## src/rtl/types_pkg.sv

```systemverilog
// Shared parity configuration types for the parity FIFO and its check stage.
package types_pkg;

   typedef enum logic {
      EVEN = 1'b0,
      ODD  = 1'b1
   } parity_mode_t;

   typedef enum logic {
      LSB = 1'b0,
      MSB = 1'b1
   } parity_bit_choice_t;

   localparam int BUF_DEPTH = 2;

endpackage

```

## src/rtl/skid_buffer_2.sv

```systemverilog
// Generic 2-entry valid/grant buffer, FIFO order.
// Input grant depends only on the registered fill count.
module skid_buffer_2 #(
   parameter int WIDTH = 8
) (
   input  logic             clk,
   input  logic             reset_n,
   input  logic             in_valid_i,
   input  logic [WIDTH-1:0] in_data_i,
   output logic             in_grant_o,
   output logic             out_valid_o,
   output logic [WIDTH-1:0] out_data_o,
   input  logic             out_grant_i
);

   logic [WIDTH-1:0] r_mem [2];
   logic             r_head;
   logic [1:0]       r_count;

   logic w_push;
   logic w_pop;
   logic w_tail;

   assign in_grant_o  = ~r_count[1];
   assign out_valid_o = |r_count;
   assign out_data_o  = out_valid_o ? r_mem[r_head] : '0;

   assign w_push = in_valid_i & in_grant_o;
   assign w_pop  = out_grant_i & out_valid_o;
   assign w_tail = r_head ^ r_count[0];

   always_ff @(posedge clk or negedge reset_n) begin
      if (!reset_n) begin
         r_mem[0] <= '0;
         r_mem[1] <= '0;
         r_head   <= 1'b0;
         r_count  <= 2'd0;
      end else begin
         if (w_push)
            r_mem[w_tail] <= in_data_i;
         if (w_pop)
            r_head <= ~r_head;
         r_count <= r_count + {1'b0, w_push} - {1'b0, w_pop};
      end
   end

endmodule

```

## src/rtl/parity_check_stage.sv

```systemverilog
// Parity check/strip stage behind the parity FIFO, with a 2-entry
// output buffer and a saturating parity error counter.
module parity_check_stage
   import types_pkg::*;
#(
   parameter int                 DATA_WIDTH        = 8,
   parameter parity_mode_t       PARITY_MODE       = ODD,
   parameter parity_bit_choice_t PARITY_BIT_CHOICE = MSB,
   parameter int                 DROP_ON_ERROR     = 0,
   parameter int                 ERR_CNT_WIDTH     = 8
) (
   input  logic                     clk,
   input  logic                     reset_n,
   input  logic                     valid_i,
   input  logic [DATA_WIDTH-1:0]    data_i,
   output logic                     grant_o,
   output logic                     valid_o,
   output logic [DATA_WIDTH-2:0]    data_o,
   output logic                     perr_o,
   input  logic                     grant_i,
   input  logic                     err_clear_i,
   output logic [ERR_CNT_WIDTH-1:0] err_count_o
);

   localparam int PW = DATA_WIDTH - 1;

   logic          w_bad;
   logic [PW-1:0] w_payload;
   logic          w_buf_valid;
   logic          w_accept;
   logic          w_err;
   logic [PW:0]   w_head;

   logic [ERR_CNT_WIDTH-1:0] r_err_cnt;

   assign w_bad     = (^data_i) ^ (PARITY_MODE == ODD);
   assign w_payload = (PARITY_BIT_CHOICE == MSB) ? data_i[DATA_WIDTH-2:0]
                                                 : data_i[DATA_WIDTH-1:1];

   // Dropped words are granted but never written to the buffer.
   assign w_buf_valid = valid_i & ~((DROP_ON_ERROR != 0) & w_bad);
   assign w_accept    = valid_i & grant_o;
   assign w_err       = w_accept & w_bad;

   skid_buffer_2 #(
      .WIDTH (PW + 1)
   ) u_buf (
      .clk         (clk),
      .reset_n     (reset_n),
      .in_valid_i  (w_buf_valid),
      .in_data_i   ({w_payload, w_bad}),
      .in_grant_o  (grant_o),
      .out_valid_o (valid_o),
      .out_data_o  (w_head),
      .out_grant_i (grant_i)
   );

   assign data_o = w_head[PW:1];
   assign perr_o = (DROP_ON_ERROR != 0) ? 1'b0 : w_head[0];

   always_ff @(posedge clk or negedge reset_n) begin
      if (!reset_n) begin
         r_err_cnt <= '0;
      end else if (err_clear_i) begin
         r_err_cnt <= w_err ? ERR_CNT_WIDTH'(1) : '0;
      end else if (w_err && (r_err_cnt != '1)) begin
         r_err_cnt <= r_err_cnt + 1'b1;
      end
   end

   assign err_count_o = r_err_cnt;

endmodule

```

## config.mk

```make
export PLATFORM = asap7
export DESIGN_NAME = parity_check_stage
export DESIGN_NICKNAME = d
export VERILOG_FILES = /design/src/rtl/types_pkg.sv /design/src/rtl/skid_buffer_2.sv /design/src/rtl/parity_check_stage.sv
export SDC_FILE = /design/constraint.sdc
export NUM_CORES = 1
export LEC_CHECK = 0
export ABC_AREA = 1
export BUFFER_PORTS_ARGS = -buffer_cell BUFx2_ASAP7_75t_R
export CORE_MARGIN = 1.5
export CORE_UTILIZATION = 48
export CORNER = TC
export CTS_CLUSTER_DIAMETER = 20
export DETAILED_ROUTE_END_ITERATION = 12
export GPL_ROUTABILITY_DRIVEN = 0
export GPL_TIMING_DRIVEN = 0
export PLACE_DENSITY_LB_ADDON = 0.12
export SYNTH_ARGS = -nofsm -noshare
export SYNTH_HDL_FRONTEND = slang
export SYNTH_SLANG_ARGS = --single-unit
```

## constraint.sdc

```tcl
# times in ps, capacitances in fF
create_clock -name clk -period 620 [get_ports clk]
set_input_delay 62 -clock clk [delete_from_list [all_inputs] [get_ports clk]]
set_output_delay 62 -clock clk [all_outputs]
set_load 0.5 [all_outputs]
```

# == Yosys cells after proc, flatten, opt, wreduce, memory -nomap -nowiden ==
# Index checks and enable logic that the tools add are counted.
# totals
regBits,27
latch_bits,0
ram_bits,0
rom_bits,0
input_bits,13
elab_cells,36
memories,0
# classes
n_addsub,3
mul,0
div_mod_pow,0
magnitude_cmp,3
n_eq_ne,1
shift,0
mux,10
n_bitwise,9
reduce_logical,5
# ops
cell,n
$mux 8,7
$bwmux 16,1
$add 8x1->8 const B,1
$demux 8 s1,1
$ne 8x8->1 const B,1
$reduce_xor 8->1,1
$ge 2x2->1 const B,2
$not 1->2,2
$and 1x1->1,3
$not 1->1,3
$add 2x1->2,1
$logic_and 1x1->1,2
$lt 2x1->1 const B,1
$reduce_bool 2->1,1
$reduce_or 2->1,1
$sub 2x1->2,1
$mux 1,1
$xor 1x1->1,1

# == Longest topological paths before layout ==
# Gate-level depths: netlist of the first run.
# depth
depth_word,7
mapped_depth,8

# == Modules after synthesis ==
# Synthesis of the first run repeated with hierarchy kept, for this count alone.
# unflattened
cells_unflattened,210
area_unflattened_um2,29.058
# modules_own_cells
mod,n_inst,cells_each,area_per_inst_um2,seq_area_each_um2
skid_buffer_2,1,125,18.575,7.203
parity_check_stage,1,85,10.483,3.033

# == Worst setup path after synthesis of the first run ==
# Ideal clock, no wire load.
# synth_timing
path_type,register to register
startpoint,reg r_err_cnt[5] (netlist: err_count_o[5])
endpoint,reg r_err_cnt[0] (netlist: err_count_o[0])
arrival_time_ps,244.4
path_slack_ps,352.7
path_stages_with_launch,8
path_buffers,0
path_cell_list,DFFASRHQNx1 > OR4x1 > NOR2x1 > AND2x2 > INVx1 > AOI21x1 > NAND2x1 > NAND2x2
# synth_between
elab_chain_len,3
# synth_lines
element,line,rtl
from (decl),parity_check_stage.sv:34,logic [ERR_CNT_WIDTH-1:0] r_err_cnt;
from (signal assigned),parity_check_stage.sv:65,r_err_cnt <= w_err ? ERR_CNT_WIDTH'(1) : '0;
from (signal assigned),parity_check_stage.sv:67,r_err_cnt <= r_err_cnt + 1'b1;
$ne 8x8->1,parity_check_stage.sv:66,end else if (w_err && (r_err_cnt != '1)) begin
$logic_and 1x1->1,parity_check_stage.sv:66,
$reduce_bool 2->1 (no line),--,
# Every way passes these cells.
# A chain may end at the register's enable or synchronous reset.

# == Worst setup path after layout of the first run ==
# layout_timing
startpoint,reg u_buf.r_head
endpoint,out data_o[6]
# layout_between
elab_chain_len,5
# layout_lines
element,line,rtl
from (decl),skid_buffer_2.sv:17,logic r_head;
from (signal assigned),skid_buffer_2.sv:42,r_head <= ~r_head;
$not 1->2 (not written as such),skid_buffer_2.sv:26,assign out_data_o = out_valid_o ? r_mem[r_head] : '0;
$mux 8 (not written as such) (3 in a row),skid_buffer_2.sv:26,
$mux 8,skid_buffer_2.sv:26,
to (decl),parity_check_stage.sv:18,"output logic [DATA_WIDTH-2:0] data_o,"
# Every way passes these cells. The select of a mux whose other input is x is not followed.

==> key figures, run 1 <==
Critical path
  • Crit-path max FO: 10
  • WP buf/inv: 3
  • Delay-heaviest family, CP: buffers and inverters
  • CP required: 558 ps
  • Worst setup SP type: flop
  • CP Capture Type: primary output
  • Critical-path cell list: BUFx3, INVx1, AO21x1, AOI21x1, BUFx2
  • WS Path Type: flop to primary output
  • Arrival time at the worst endpoint: 263 ps
  • Crit path max-delay cell type: DFFASRHQNx1
  • CP max stage delay: 64 ps

Routing
  • Vias/cell: 5.93
  • DR pass1 iterations: 2
  • Initial DRC Count: 33
  • DRT antenna net count: 0
  • M3 routed WL: 215 um
  • Final WL: 447 um
  • M4 Wirelength: 38 um
  • WL/cell: 1.61 um
  • DR vias: approximately 1,600
  • M2 WL: 172 um
  • DRC Markers: 0

Die
  • DIE HEIGHT: 10.0 um
  • I/O pins: 31
  • Die area: 99.9 um2
  • Die Wd: 10.0 um
  • Core Footprint: 47.0 um2
  • Initial core utilization: around half
  • Row cnt: 25

Layout
  • NumNets Final: 242
  • Area delta synth->final: 22.1%
  • Ant. Diodes: 0
  • Design area: 28.7 um2
  • Layout cell share with drive strength beyond 1: 24.6%

Logic synthesis
  • Cell area after synthesis: 23.5 um2
  • Sequential-to-total area share from yosys stat: 43.5%
  • Cell accounting for the most synthesized area: DFFASRHQNx1
  • Synth Instances: approximately 170
  • Synth area leaders: DFFASRHQNx1 44%, AO21x1 9.7%, NAND2x1 9.7%, NOR2x1 8.9%, AOI21x1 5.5%
  • Synth top area share: 43.5%
  • Unique masters post-synth: 23
  • Synthesis warning total: 1
  • Post-synthesis average cell area: 0.140 um2
  • Synth Register Bits: 27

Power
  • Pwr dens: 8930 nW/um2
  • Max VDD drop: roughly 0.0018 V
  • Pleak: 0.0179 uW

STA
  • Period minus WS final: 325 ps
  • Final hold viol count: 0
  • Actual slew at the worst max-slew pin: between 100 and 150 ps
  • Worst hold slack: around 20 ps
  • Worst rel slew slack: around 62%
  • Worst Skew: 5.61 ps
  • RSZ-0062 raised after global routing: no
  • Final Setup Violations: 0
  • Slew Limit Fails: 0
  • Crit share post-route: 52.4%
  • Total negative setup slack: 0 ps
  • F_max: 3080 MHz

Clocking
  • Clock Latency Late Sink: approximately 53 ps
  • Cts bufs inserted: 3
  • PostCTS Resize Cnt: 0
  • Longest Clk Path Bufs: 2
  • Setup bufs post-CTS: 0
  • CTS H-tree depth: 1
  • CTS clk-pin slew, worst paths: between 40 and 50 ps
  • Clock Sinks: 27
  • CTS tree: built
  • Root Driver: BUFx2
  • CTS Hold Bufs: 0

Place
  • I/O Buffers: 30
  • Placed Area: 28.3 um2
  • DP Wirelength: 342 um

Min path
  • HP Class: input port to asynchronous set/reset pin

Status
  • Status: complete, no violations

GRT
  • Pin count of the biggest net entering global routing: 28
  • First-pass GRT wire length: 739 um
  • Vias in the first global route: approximately 1,600
  • Gr ovfl total: 0
  • Total track usage: 5.69%

Job
  • # Max-Cap Violations: 0
## flip-flops by register name, indices dropped and copies added, names as in the netlist
signal / flops
u_buf.r_count: 2
u_buf.r_head: 1
err_count_o: 8
u_buf.r_mem: 16
## through the flow
step | cells | power, uW | setup WS (ps) | util [%]
after floorplan | 194 | 198 | 353 | -
after global placement | 274 | 230 | 328 | 60.2
after detailed placement | 274 | 232 | 327 | 60.2
after CTS | 278 | 258 | 294 | 61.1
after global routing | 278 | 267 | 283 | 61.1
final | 278 | 256 | 295 | 61.1
## final timing paths
path,from,endpoint,slack (ps),cells after the start
min in group clk,data_i[0],u_buf.r_mem[9],23,2
hold reg to reg,u_buf.r_mem[5],u_buf.r_mem[5],75,2
hold / removal,reset_n,err_count_o[5],20,1
setup reg to reg,err_count_o[5],err_count_o[0],331,7
setup / recovery,u_buf.r_head,data_o[6],295,5
max in group asynchronous,reset_n,u_buf.r_mem[15],571,1
## cell usage after synthesis, drive strengths merged
master / number
OR4: 2
AND3: 3
AOI21: 11
OA21: 2
TIEHI: 1
XNOR2: 3
OR3: 2
AO21: 26
DFFASRHQN: 27
OAI21: 4
AO22: 1
BUF: 3
NAND2: 28
NOR2: 25
XOR2: 9
INV: 16
AND2: 5
## metal layers
metal | part of all wire (%) | global-route usage, % | vias up
M4 | 8.5 | 1.92 | 25
M1 | - | - | 624
M3 | 48 | 10.8 | 88
M6 | 0 | 0 | 0
M5 | 4.5 | 2.24 | 0
M7 | 0 | 0 | -
M2 | 38 | 12.7 | 912
## cells in the final DEF (no fill, tap or decap), types with 2 or more instances in the layout
master,n
BUFx2,34
BUFx3,2
OA21x2,2
DFFASRHQNx1,27
XOR2x2,6
AND2x2,5
AND3x1,3
NAND2x2,2
OR4x1,2
AO21x1,26
XNOR2x1,2
OR3x1,2
INVx2,2
NAND2x1,26
XOR2x1,3
TIEHIx1,27
OAI21x1,4
INVx1,14
AOI21x1,11
NOR2x1,24
## kinds of logic (layout without fill, tap and decap cells)
| logic type | after synthesis | after routing | synth area share, % |
|---|---|---|---|
| xor+xnor | 12 | 12 | 8.50 |
| simple gates | 65 | 65 | 25.1 |
| flops | 27 | 27 | 43.5 |
| buf+inv | 19 | 53 | 4.16 |
| compound gates | 44 | 44 | 18.5 |
| other cells | 1 | 27 | 0.186 |
## where the power goes
part           leakage, uW  internal, uW  switching [uW]
clock             0.000512          11.8            15.7
sequential         0.00445          74.4            16.8
combinational       0.0129          69.3            68.4
total               0.0179           156             101
## area by class of cell
class                           instances  area, um2
Fill cell                             295       18.3
Inverter                               16      0.729
Buffer                                  3      0.248
Multi-Input combinational cell        121       12.2
Tie cell                               27       1.18
Sequential cell                        27       10.2
Clock buffer                            4      0.423
Tap cell                               50       1.46
Timing Repair Buffer                   30       2.19
Power figures use the tool's default switching activity.
==> run 2: changes to the inputs <==
Clock period 620 ps to 290 ps, I/O delays scaled along.
==> run 2 against run 1 <==
Worst setup slack got worse by 280 ps. Clock power increased by 120%. Die area stayed put. Wire length is 2.7% higher. Critical endpoint unchanged. Largest power group unchanged.
==> key figures, run 2 (synthesis gave the netlist of run 1 again) <==
Status
  • Status: complete, no violations

Power
  • Max VDD drop: 0.00381 V
  • Switch share: 39.3%
  • Clk pwr share: 10.6%
  • Sw Pwr: 219 uW
  • Combinational Power Share: 54.5%
  • Pleak: 0.0195 uW
  • P_int: 339 uW
  • Seq pwr share: between 30% and 40%
  • Pwr dens: 18,600 nW/um2

Routing
  • M4 Wirelength: 38 um
  • DR pass1 iterations: 2
  • WL/cell: 1.57 um
  • M3 routed WL: 225 um
  • Max Used Layer: M5
  • DRT antenna net count: 0
  • DRC Markers: 0
  • DR vias: 1,707
  • M2 WL: between 150 and 200 um
  • Final WL: 459 um
  • Initial DRC Count: 22
  • Vias/cell: 5.85

STA
  • Worst rel slew slack: 62.5%
  • Final Setup Violations: 0
  • Slew Limit Fails: 0
  • Total negative setup slack: 0 ps
  • F_max: 3660 MHz
  • Worst Skew: 4.74 ps
  • Final hold viol count: 0
  • Crit share post-route: 94.1%
  • Actual slew at the worst max-slew pin: 120 ps
  • RSZ-0062 raised after global routing: no
  • Period minus WS final: 273 ps

Layout
  • Commonest non-fill, non-tap cell in the layout: BUFx2
  • Area delta synth->final: 27.4%
  • Ant. Diodes: 0
  • Post-route insts no fill: 292
  • Largest register FFs: 16
  • Most flops, register: u_buf.r_mem
  • Layout cell share with drive strength beyond 1: 29.3%
  • Fillcell total: 289
  • Most frequent cells in the layout: 42 x BUFx2, 27 x DFFASRHQNx1, 27 x TIEHIx1, 26 x AO21x1, 26 x NAND2x1
  • NumNets Final: 256

Critical path
  • Arrival time at the worst endpoint: 244 ps
  • Crit-path max FO: 10
  • Crit path max-delay cell type: DFFASRHQNx1
  • CP required: approximately 260 ps
  • Critical-path cell list: AND2x2, AO21x1, AOI21x1, BUFx2
  • CP Capture Type: primary output
  • Worst setup SP type: flop
  • WS Path Type: flop to primary output
  • CP max stage delay: between 80 and 90 ps

Die
  • Die area: 99.9 um2
  • I/O pins: 31
  • Core Footprint: 47.0 um2
  • Initial core utilization: 50.0%
  • Row cnt: 25
  • DIE HEIGHT: 10.0 um
  • Die Wd: ~10 um

GRT
  • Total track usage: 5.69%
  • Gr ovfl total: 0
  • Pin count of the biggest net entering global routing: 28
  • Vias in the first global route: 1,660
  • First-pass GRT wire length: 741 um

Clocking
  • Cts bufs inserted: 3
  • Clock Latency Late Sink: 53 ps
  • Root Driver: BUFx2
  • CTS tree: built
  • Clock Sinks: 27
  • Longest Clk Path Bufs: 2
  • CTS clk-pin slew, worst paths: 45 ps
  • CTS H-tree depth: 1

Job
  • # Max-Cap Violations: 0

Place
  • I/O Buffers: 30
  • DP Wirelength: around 340 um
  • Placed Cells: around 270

Min path
  • HP Class: input port to asynchronous set/reset pin
==> run 2: changes by cell type in the layout (fill, tap and decap cells not counted) <==
cell / delta
BUFx2: +8
BUFx3: +4
BUFx6f: +2
INVx1: -1
INVx2: +1
==> run 2: routing by layer <==
layer | track usage [%] | up-vias
M1 | - | 652
M6 | 0 | 0
M7 | 0 | -
M3 | 10.9 | 86
M4 | 1.80 | 23
M5 | 2.32 | 0
M2 | 12.7 | 946
==> run 2: per-stage QoR <==
stage               setup slack [ps]  util (%)  power (uW)  hold slack (ps)  instance area, um2
global route                    5.23      63.7         580             4.15                29.9
floorplan                       22.7         -         423             7.84                24.6
CTS                             2.58      62.3         555             4.71                29.3
finish                          17.1      63.7         558             2.71                29.9
global placement                6.19      60.2         491             53.4                28.3
detailed placement              4.56      60.2         496             53.2                28.3
==> run 2: repair_timing <==
action	CTS	global route
setup endpoints to repair	7	7
hold endpoints to repair	41	0
setup buffers	0	6
gates resized for setup	1	0
pin swaps	0	2
hold buffers	8	0
==> run 2: cell type report <==
class	count	area, um2	area share (%)
Buffer	3	0.248	0.828
Clock buffer	4	0.423	1.41
Inverter	16	0.744	2.48
Multi-Input combinational cell	121	12.2	40.9
Sequential cell	27	10.2	34.2
Tap cell	50	1.46	4.87
Tie cell	27	1.18	3.94
Timing Repair Buffer	44	3.41	11.4
==> run 2: path summary, 6_finish.rpt <==
check / start / depth (start not counted) / slack [ps] / end
min: reset_n / 2 / 3 / err_count_o[5]
max reg2reg: err_count_o[0] / 9 / 22 / err_count_o[4]
max: u_buf.r_count[1] / 4 / 17 / data_o[6]
min in group clk: data_i[0] / 3 / 8 / u_buf.r_mem[9]
max in group asynchronous: reset_n / 2 / 259 / err_count_o[2]
min reg2reg: u_buf.r_mem[5] / 2 / 75 / u_buf.r_mem[5]
==> run 2: power by group through the flow <==
stage	combinational (uW)	clock, uW	sequential, uW
4_1_cts	300	59.5	195
2_1_floorplan	228	0	195
3_3_place_gp	294	0	198
3_5_place_dp	297	0	199
6_report	304	59.2	195
5_1_grt	320	62.5	198
==> run 2: worst max-delay path, delay by kind of cell, from the launching register on <==
family / cells / cell delay (ps)
flip-flops: 1 / 81
AND/OR/NAND/NOR: 1 / 45
AO/OA/AOI/OAI: 2 / 44
buffers and inverters: 1 / 20
==> run 3: changes to the inputs <==
--- a/config.mk
+++ b/config.mk
@@ -16,4 +16,5 @@
 export GPL_TIMING_DRIVEN = 0
 export PLACE_DENSITY_LB_ADDON = 0.12
+export SLEW_MARGIN = 40
 export SYNTH_ARGS = -nofsm -noshare
 export SYNTH_HDL_FRONTEND = slang
==> constraint.sdc (replaced) <==
# times in ps, capacitances in fF
create_clock -name clk -period 320 [get_ports clk]
set_input_delay 32 -clock clk [delete_from_list [all_inputs] [get_ports clk]]
set_output_delay 32 -clock clk [all_outputs]
set_load 2 [all_outputs]
==> run 3 against run 2 <==
Worst setup slack gained 5.1 ps. Count of clock-buffer cells in the layout is the same. Critical endpoint unchanged. Combinational power shrank 5%. Critical path type unchanged. Sequential share of layout area grew 0.77 points. Highest routed layer unchanged. Largest power group unchanged. Utilization shrank 1.4 points. Non-clock buffer count shrank 6.
==> key figures, run 3 (synthesis gave the netlist of run 1 again) <==
Power
  • P_int: 303 uW
  • Pleak: 0.0184 uW
  • Sw Pwr: 215 uW
  • Combinational Power Share: 55.7%
  • Pwr dens: 17,700 nW/um2
  • Clk pwr share: 10.3%
  • Max VDD drop: 0.00349 V
  • Switch share: between 40% and 50%
  • Seq pwr share: 34.0%

Die
  • Initial core utilization: 50.0%
  • Die Wd: approximately 10 um
  • DIE HEIGHT: 10.0 um
  • I/O pins: 31
  • Die area: roughly 100 um2
  • Core Footprint: 47.0 um2
  • Row cnt: 25

Clocking
  • CTS Hold Bufs: 8
  • Clock Sinks: 27
  • CTS H-tree depth: 1
  • PostCTS Resize Cnt: 0
  • Root Driver: BUFx2
  • Cts bufs inserted: 3
  • Clock Latency Late Sink: 53 ps
  • Longest Clk Path Bufs: 2
  • CTS tree: built
  • Setup bufs post-CTS: 0
  • CTS clk-pin slew, worst paths: 47 ps

Routing
  • Initial DRC Count: 31
  • DRT antenna net count: 0
  • DR pass1 iterations: 2
  • DR vias: 1,670
  • Vias/cell: 5.84
  • Final WL: between 400 and 500 um
  • DRC Markers: 0
  • WL/cell: 1.57 um

GRT
  • Vias in the first global route: 1,660
  • Gr ovfl total: 0
  • First-pass GRT wire length: 741 um
  • Pin count of the biggest net entering global routing: 28
  • Total track usage: under 10%

Layout
  • Ant. Diodes: 0
  • Layout cell share with drive strength beyond 1: 27.1%
  • Commonest non-fill, non-tap cell in the layout: BUFx2
  • NumNets Final: 250
  • Post-layout util: 62.3%
  • Most frequent cells in the layout: 42 x BUFx2, 27 x DFFASRHQNx1, 27 x TIEHIx1, 26 x AO21x1, 26 x NAND2x1
  • Largest register FFs: 16
  • Area delta synth->final: 24.6%
  • Most flops, register: u_buf.r_mem
  • Post-route insts no fill: roughly 290
  • Fillcell total: 292

Status
  • Status: complete, no violations

Critical path
  • Crit-path max FO: 10
  • Cells on worst reg2reg path: 7
  • CP required: between 200 and 300 ps
  • WS Path Type: flop to primary output
  • Arrival time at the worst endpoint: 266 ps
  • Worst reg2reg setup slack: 32 ps
  • Worst reg2reg path endpoint: err_count_o[0]
  • Worst setup SP type: flop
  • CP Capture Type: primary output
  • RR Startpoint: err_count_o[5]

STA
  • Worst rel slew slack: a little over three fifths
  • Actual slew at the worst max-slew pin: 120 ps
  • F_max: 3360 MHz
  • Slew Limit Fails: 0
  • Crit share post-route: 93.1%
  • RSZ-0062 raised after global routing: no
  • Total negative setup slack: 0 ps
  • Worst Skew: 5.35 ps
  • Final Setup Violations: 0
  • Period minus WS final: roughly 300 ps
  • Final hold viol count: 0

Job
  • # Max-Cap Violations: 0

Place
  • DP Wirelength: around 340 um
  • Placed Cells: between 200 and 300
  • I/O Buffers: 30

Min path
  • HP Class: input port to asynchronous set/reset pin
==> run 3: cell types whose count changed in the layout (fill, tap and decap cells not counted) <==
cell,delta
BUFx3,-4
INVx2,-1
INVx1,+1
BUFx6f,-2
==> run 3: critical path, cell delays in order (launching register included) <==
cell and delay, ps:
DFFASRHQNx1 64, BUFx3 33, INVx1 44, AO21x1 33
AOI21x1 11, BUFx2 24
==> run 3: cell type report <==
type                       count  area (um2)  area share, %
tie                           27        1.18           4.03
inverter                      16       0.729           2.49
clock buffer                   4       0.423           1.44
sequential                    27        10.2           34.9
timing repair buffer          38        2.77           9.46
tap                           50        1.46           4.98
multi-input combinational    121        12.2           41.8
buffer                         3       0.248          0.846
==> run 3: routing by layer <==
layer	vias up	global-route usage, %	routed length, um
M1	640	-	-
M2	928	12.7	171
M3	79	10.9	220
M4	23	1.80	35
M5	0	2.32	20
M6	0	0	0
M7	-	0	0
==> run 3: power groups by stage <==
stage               Combinational (uW)  Clock, uW  Sequential (uW)
floorplan                          226          0              177
global placement                   286          0              179
detailed placement                 289          0              180
CTS                                291       54.0              177
global route                       303       56.6              179
finish                             289       53.3              177
==> run 3: worst max path at each step <==
stage	startpoint	end	slack, ps	cells past startpoint
after global placement	err_count_o[5]	err_count_o[0]	36	7
after global routing	u_buf.r_head	data_o[0]	9	5
after floorplan	err_count_o[5]	err_count_o[0]	53	7
after detailed placement	err_count_o[5]	err_count_o[0]	35	7
final	u_buf.r_head	data_o[6]	22	5
after CTS	u_buf.r_head	data_o[6]	21	5
==> run 3: stage by stage <==
step | power, uW | setup WS (ps) | hold WS [ps] | instance area, um2
6_report | 519 | 22.2 | 6.25 | 29.3
5_1_grt | 539 | 9.45 | 7.15 | 29.3
4_1_cts | 522 | 20.6 | 7.71 | 29.3
3_5_place_dp | 469 | 34.6 | 56.2 | 28.3
3_3_place_gp | 465 | 36.2 | 56.4 | 28.3
2_1_floorplan | 403 | 52.7 | 10.8 | 24.6
